**config.mk**
```make
export PLATFORM = ihp-sg13g2
export DESIGN_NAME = gpio_host_seq
export DESIGN_NICKNAME = d
export VERILOG_FILES = /design/src/rtl/gpio_link_pkg.sv /design/src/rtl/gpio_pulse_gen.sv /design/src/rtl/gpio_host_seq.sv
export SDC_FILE = /design/constraint.sdc
export NUM_CORES = 1
export LEC_CHECK = 0
export ABC_AREA = 1
export BUFFER_PORTS_ARGS = -buffer_cell sg13g2_buf_2
export CELL_PAD_IN_SITES_DETAIL_PLACEMENT = 1
export CELL_PAD_IN_SITES_GLOBAL_PLACEMENT = 1
export CORE_ASPECT_RATIO = 0.6
export CORE_MARGIN = 35
export CORE_UTILIZATION = 35
export DETAILED_ROUTE_END_ITERATION = 8
export PLACE_DENSITY = 0.74
export RECOVER_POWER = 50
export SETUP_SLACK_MARGIN = 0.15
export SYNTH_ARGS = -nofsm -noshare
export SYNTH_HDL_FRONTEND = slang
export SYNTH_SLANG_ARGS = --single-unit
```
**constraint.sdc**
```tcl
create_clock -name CLK100MHZ -period 2.01 [get_ports CLK100MHZ]
set_input_delay 0.3015 -clock CLK100MHZ [delete_from_list [all_inputs] [get_ports CLK100MHZ]]
set_output_delay 0.3015 -clock CLK100MHZ [all_outputs]
set_load 0.03 [all_outputs]
```
**src/rtl/gpio_link_pkg.sv**
```systemverilog
// Shared definitions for the conv/MCU GPIO command link: command bit positions, sequencer states, bus widths.
// The slave side imports the same package so both ends agree on the bit map.
package gpio_link_pkg;

  localparam int GPIO_D_DEFAULT    = 32;
  localparam int BITS_DATA_DEFAULT = 13;

  localparam int CMD_RST   = 0;
  localparam int CMD_START = 1;
  localparam int CMD_NEXT  = 2;

  typedef enum logic [3:0] {
    S_IDLE,
    S_RST_HI,
    S_RST_LO,
    S_START_HI,
    S_WAIT_ACK,
    S_WAIT_DONE,
    S_READ,
    S_NXT_HI,
    S_NXT_LO,
    S_FINISH,
    S_ERR
  } link_state_t;

endpackage

```
**src/rtl/gpio_pulse_gen.sv**
```systemverilog
// Loadable down-counter giving a PULSE_CYC-wide level; o_last marks the final high cycle.
// Level rises the cycle after i_load; a new load restarts the count.
module gpio_pulse_gen #(
  parameter int PULSE_CYC = 2
) (
  input  logic CLK100MHZ,
  input  logic i_reset,
  input  logic i_load,
  output logic o_level,
  output logic o_last
);

  localparam int W = $clog2(PULSE_CYC + 1);
  localparam logic [W-1:0] LOAD_VAL = W'(PULSE_CYC);

  logic [W-1:0] cnt;

  always_ff @(posedge CLK100MHZ or negedge i_reset) begin
    if (!i_reset) begin
      cnt <= '0;
    end else if (i_load) begin
      cnt <= LOAD_VAL;
    end else if (cnt != '0) begin
      cnt <= cnt - 1'b1;
    end
  end

  assign o_level = (cnt != '0);
  assign o_last  = (cnt == W'(1));

endmodule

```
**src/rtl/gpio_host_seq.sv**
```systemverilog
// Hardware host for the conv/MCU GPIO link: reset/start the slave, wait for done, then step out result words.
// All outputs are registered decodes of the current state (one cycle behind it); the slave has no backpressure path.
module gpio_host_seq
  import gpio_link_pkg::*;
#(
  parameter int GPIO_D     = GPIO_D_DEFAULT,
  parameter int BITS_DATA  = BITS_DATA_DEFAULT,
  parameter int NB_ADDRESS = 4,
  parameter int RST_CYC    = 4,
  parameter int PULSE_CYC  = 2,
  parameter int SETTLE_CYC = 3,
  parameter int TMO_CYC    = 1024
) (
  input  logic                  CLK100MHZ,
  input  logic                  i_reset,
  input  logic                  i_go,
  input  logic                  i_abort,
  input  logic [NB_ADDRESS-1:0] i_num_words,
  input  logic [GPIO_D-1:0]     i_gpio_data,
  input  logic                  i_done,
  output logic [GPIO_D-1:0]     o_gpio_cmd,
  output logic [BITS_DATA-1:0]  o_rd_data,
  output logic [NB_ADDRESS-1:0] o_rd_idx,
  output logic                  o_rd_valid,
  output logic                  o_busy,
  output logic                  o_frame_done,
  output logic                  o_timeout
);

  localparam int CW = $clog2(TMO_CYC + 1);

  link_state_t           state, state_nx;
  logic [CW-1:0]         dwell;
  logic [NB_ADDRESS-1:0] num_q, k_q;
  logic [GPIO_D-1:0]     cmd_nx;
  logic                  pulse_load, pulse_level, pulse_last;
  logic                  restart, go_ok, settle_hit, tmo_hit;
  logic                  unused_hi;

  assign unused_hi  = ^i_gpio_data[GPIO_D-1:BITS_DATA];
  assign restart    = i_abort && (state != S_IDLE);
  assign go_ok      = (state == S_IDLE) && i_go;
  assign settle_hit = (dwell == CW'(SETTLE_CYC - 1));
  assign tmo_hit    = (dwell == CW'(TMO_CYC - 1));

  gpio_pulse_gen #(.PULSE_CYC(PULSE_CYC)) u_pulse (
    .CLK100MHZ (CLK100MHZ),
    .i_reset   (i_reset),
    .i_load    (pulse_load),
    .o_level   (pulse_level),
    .o_last    (pulse_last)
  );

  always_comb begin
    state_nx   = state;
    pulse_load = 1'b0;
    unique case (state)
      S_IDLE:      if (i_go) state_nx = S_RST_HI;
      S_RST_HI:    if (dwell == CW'(RST_CYC - 1)) state_nx = S_RST_LO;
      S_RST_LO:    if (dwell == CW'(1)) state_nx = S_START_HI;
      S_START_HI:  if (pulse_last) state_nx = S_WAIT_ACK;
      S_WAIT_ACK: begin
        if (!i_done)      state_nx = S_WAIT_DONE;
        else if (tmo_hit) state_nx = S_ERR;
      end
      S_WAIT_DONE: begin
        if (i_done)       state_nx = (num_q == '0) ? S_FINISH : S_READ;
        else if (tmo_hit) state_nx = S_ERR;
      end
      S_READ:      if (settle_hit) state_nx = (k_q == num_q - 1'b1) ? S_FINISH : S_NXT_HI;
      S_NXT_HI:    if (pulse_last) state_nx = S_NXT_LO;
      S_NXT_LO:    state_nx = S_READ;
      S_FINISH:    state_nx = S_IDLE;
      S_ERR:       state_nx = S_IDLE;
      default:     state_nx = S_IDLE;
    endcase
    // Abort overrides everything, including a timeout landing on the same cycle.
    if (restart) state_nx = S_RST_HI;
    pulse_load = (state_nx != state) && (state_nx == S_START_HI || state_nx == S_NXT_HI);
  end

  always_comb begin
    cmd_nx = '0;
    unique case (state)
      S_IDLE, S_RST_HI, S_ERR: cmd_nx[CMD_RST]   = 1'b1;
      S_START_HI:              cmd_nx[CMD_START] = pulse_level;
      S_NXT_HI:                cmd_nx[CMD_NEXT]  = pulse_level;
      default:                 cmd_nx = '0;
    endcase
  end

  always_ff @(posedge CLK100MHZ or negedge i_reset) begin
    if (!i_reset) begin
      state        <= S_IDLE;
      dwell        <= '0;
      num_q        <= '0;
      k_q          <= '0;
      o_gpio_cmd   <= {{(GPIO_D-1){1'b0}}, 1'b1};
      o_rd_data    <= '0;
      o_rd_idx     <= '0;
      o_rd_valid   <= 1'b0;
      o_busy       <= 1'b0;
      o_frame_done <= 1'b0;
      o_timeout    <= 1'b0;
    end else begin
      state <= state_nx;
      // One dwell counter serves the fixed holds, the settle wait and the ack/done timeout.
      dwell <= ((state_nx != state) || restart) ? '0 : dwell + 1'b1;

      if (go_ok) num_q <= i_num_words;

      if (go_ok || restart)      k_q <= '0;
      else if (state == S_NXT_LO) k_q <= k_q + 1'b1;

      o_gpio_cmd   <= cmd_nx;
      o_busy       <= (state != S_IDLE);
      o_frame_done <= (state == S_FINISH) && !restart;
      o_rd_valid   <= (state == S_READ) && settle_hit && !restart;
      if ((state == S_READ) && settle_hit && !restart) begin
        o_rd_data <= i_gpio_data[BITS_DATA-1:0];
        o_rd_idx  <= k_q;
      end

      if (go_ok)                                o_timeout <= 1'b0;
      else if ((state == S_ERR) && !restart)    o_timeout <= 1'b1;
    end
  end

endmodule
```
==> reports/qor.csv <==
stage,metric,value,unit
clocking,cts hold-fix bufs,0,
worst_setup_path,CP Capture Type,register,
layout,area of the multi-input gates,1840,um2
logic_synthesis,sequential area share after synthesis,52.5,%
worst_setup_path,WS Path Type,reg -> reg,
pwr,Clock power frac,20.8,%
drt,vias,2055,
logic_synthesis,Synth cell types,26,
floorplan,die width,217,um
worst_setup_path,"slowest stage delay, CP",0.19,ns
worst_setup_path,Critical Path Stages,17,
logic_synthesis,syn avg cell area,15.7,um2
drt,antenna-violating nets left,0,
drt,DR vias/cell,5.31,
pwr,Comb pwr share,26.6,%
grt,initial antenna violation count,0,
drt,Detailed Route WL,11.4,mm
clocking,# H-tree levels,3,
logic_synthesis,Syn. warnings,1,
grt,gr usage total,4.31,%
layout,synthesis-to-layout area growth,22.0,%
floorplan,Core ar.,12300,um2
outcome,status,"finished, final reports clean",
timing,relative slew slack,90.5,%
drt,Remaining DRCs,0,
pwr,Pint,0.00210,W
worst_setup_path,critical path cell sequence,nand2_2 -> nor3_2 -> nand4_1 -> buf_2 -> nor3_2 -> nand3_1 -> buf_4 -> a21oi_2 -> nor2_1 -> nand2_2 -> nand2_1 -> nand2_1 -> nor2b_2 -> nand3_1 -> buf_4 -> buf_8 -> nor2_2,
grt,gr ovfl total,0,
floorplan,Tapcell Cnt,0,
drt,First-pass DRT Iterations,4,
timing,actual slew at the worst max-slew pin,0.237,ns
logic_synthesis,Synth area leader,dfrbpq_1,
logic_synthesis,"count leader, synth",dfrbpq_1,
timing,final hold violation count,0,
worst_setup_path,Worst EP arrival,1.85,ns
logic_synthesis,area share of the largest cell type after synthesis,52.5,%
place,HPWL after DPL,9.49,mm
clocking,clock-pin slew of the registers on the worst-case setup and hold paths,0.03,ns
floorplan,Die ar.,34500,um2
layout,FF+latch area,2410,um2
floorplan,io pins,94,
timing,final worst path period share,89.4,%
worst_setup_path,R2R Setup Slk,0.21,ns
clocking,Worst-Skew Late Latency,0.17,ns
worst_hold_path,Min-Delay Path Class,in -> reg,
clocking,CTS tree,built,
worst_setup_path,worst-path fanout max,7,
timing,FMAX,557,MHz
grt,largest net degree at the start of global routing,9,
floorplan,die height,159,um
clocking,Clock Sinks,49,
worst_setup_path,reg2reg end,dwell[5]$_DFF_PN0_,
worst_hold_path,hold depth,3,
timing,RSZ-0062 raised after global routing,yes,
worst_hold_path,Hold Crit Start,i_num_words[0],
clocking,Num CTS Buffers,9,
timing,setup TNS,0,ns
pwr,LEAKAGE,406,nW
pwr,pwr dens,513,nW/um2
floorplan,Initial Util,37.3,%
grt,vias in the first global route,2283,
clocking,root buf cell,buf_8,
pwr,Sw Pwr,0.000758,W
pwr,Seq pwr share,52.6,%
drt,DR WL Metal4,54,um
logic_synthesis,most used flip-flop cell after synthesis,dfrbpq_1,
layout,post-layout net count,423,
worst_hold_path,worst hold endpoint,num_q[0]$_DFFE_PN0P_,
worst_setup_path,Buf/Inv on CP,4,
logic_synthesis,Synth Cell Area,4570,um2
timing,minimum clock period,1.80,ns
timing,max-slew violation count,0,
worst_setup_path,R2R cell count,17,
job,Max Cap Viol,0,
layout,Layout fillers,872,
pwr,switch share,26.5,%
grt,first-pass GRT wire length,16.6,mm
drt,DRT iter0 DRCs,82,
place,Port Buffers,45,
place,Final Wtd Congestion,0.535,
drt,Metal2 Wirelength,6.07,mm
worst_setup_path,CP max-delay cell,dfrbpq_2,
worst_setup_path,Startpoint Class,register,
layout,number of diodes,0,
timing,max-fanout violation count,0,
drt,max layer used,Metal4,
logic_synthesis,Post-Synthesis Cells,291,
timing,Clock Skews,0.00427,ns
pwr,VDD IR max,4.44,mV
worst_setup_path,worst r2r src,dwell[1]$_DFF_PN0_,
drt,routed length per instance,29.6,um
timing,Hold Worst Slack,0.302,ns
drt,WL Metal3,5.32,mm
logic_synthesis,commonest cells in the netlist,"dfrbpq_1, nand2_1, buf_1, nor2_1, inv_1",
timing,endpoints failing setup,0,
worst_setup_path,Required @ worst endpoint,2.06,ns
layout,share of cells above drive strength 1,19.9,%
logic_synthesis,main area contributors after synthesis,"dfrbpq_1, mux2_1, nand2_1",
floorplan,Site Rows,22,
logic_synthesis,"FF+latch count, synth",49,
worst_setup_path,"delay-heaviest family, CP",simple AND/OR/NAND/NOR gates,
clocking,CTS max path bufs,2,
-- logic make-up (layout without fill, tap and decap cells) --
logic type / Yosys count / count (layout) / synth area share [%]
xor gates and xnor gates: 9 / 9 / 2.86
buffers and inverters: 62 / 130 / 8.82
muxes: 16 / 16 / 6.35
and+or+nand+nor: 130 / 130 / 24.3
DFF: 49 / 49 / 52.5
AOI/OAI and AO/OA: 24 / 24 / 5.00
other: 1 / 29 / 0.159
-- worst max-delay path by stage --
stage                          from                 end  slack, ns
6_report         dwell[1]$_DFF_PN0_  dwell[5]$_DFF_PN0_       0.21
3_5_place_dp     dwell[0]$_DFF_PN0_  dwell[8]$_DFF_PN0_       0.09
4_1_cts          state[1]$_DFF_PN0_  dwell[5]$_DFF_PN0_       0.16
5_1_grt          dwell[1]$_DFF_PN0_  dwell[6]$_DFF_PN0_       0.08
3_3_place_gp   num_q[1]$_DFFE_PN0P_  dwell[8]$_DFF_PN0_       0.16
2_1_floorplan    dwell[0]$_DFF_PN0_  dwell[0]$_DFF_PN0_       0.21
-- sequential cells by signal (all words and copies together), names as in the netlist --
signal / flops
o_rd_data: 13
o_timeout: 1
state: 4
num_q: 4
o_rd_idx: 4
o_gpio_cmd: 3
o_frame_done: 1
dwell: 11
u_pulse.cnt: 2
o_rd_valid: 1
k_q: 4
o_busy: 1
-- per-stage QoR --
step | instances | power (W) | cell area (um2) | setup WS, ns | utilization [%]
2_1_floorplan | 319 | 0.00194 | 4770 | 0.211 | -
3_3_place_gp | 360 | 0.00214 | 5150 | 0.157 | 42.0
3_5_place_dp | 360 | 0.00215 | 5150 | 0.0895 | 42.0
4_1_cts | 377 | 0.00277 | 5430 | 0.163 | 44.3
5_1_grt | 387 | 0.00299 | 5570 | 0.0817 | 45.5
6_report | 387 | 0.00286 | 5570 | 0.214 | 45.5
-- power groups by stage --
stage	Sequential, W	Combinational [W]	Clock (W)
3_3_place_gp	0.00151	0.000623	0
6_report	0.00151	0.000762	0.000594
4_1_cts	0.00151	0.000647	0.000609
2_1_floorplan	0.00154	0.000400	0
3_5_place_dp	0.00152	0.000636	0
5_1_grt	0.00151	0.000832	0.000642
-- tightest hold or removal path, cell delays in order --
cell,delay (ns)
buf_2,0.06
nand2_1,0.04
o21ai_1,0.04
-- per-layer routing --
layer,up-vias,GRT usage [%]
Metal5,-,0
Metal4,0,0
Metal3,19,7.51
Metal2,928,9.92
Metal1,1108,-
-- cells in the final DEF, fill, tap and decap left out, types with 3 or more instances in the layout --
master    netlist  routed
nand2_1        38      28
inv_1          30      35
nor2b_1         7       7
buf_8           0      11
buf_1          31      58
nor3_2          2       5
nand2_2         3      13
mux2_1         16      16
nor2_1         31      27
nor2_2         10      14
tielo           1      29
a21oi_1        14      12
nand3_1        15      15
buf_2           0      22
nand2b_1        5       5
xnor2_1         8       8
a21oi_2         1       3
nor3_1         11       8
o21ai_1         8       8
dfrbpq_2        0       4
nor4_1          3       3
dfrbpq_1       49      45
-- cell type report --
type                    instances  share of cell area (%)
tie cells                      29                    3.78
flip-flops and latches         49                    43.2
clock buffers                   9                    3.81
multi-input cells             179                    33.0
clock inverters                 7                   0.684
inverters                      30                    2.99
repair buffers                 84                    12.5
-- repair_timing --
| item | 4_1_cts | 5_1_grt |
|---|---|---|
| pin swaps | 0 | 16 |
| setup buffers | 1 | 10 |
| gates resized for setup | 4 | 28 |
| setup endpoints to repair | 11 | 13 |
| endpoints found under the hold margin | 0 | 0 |
Note: power is estimated with default switching activity, not from simulation.
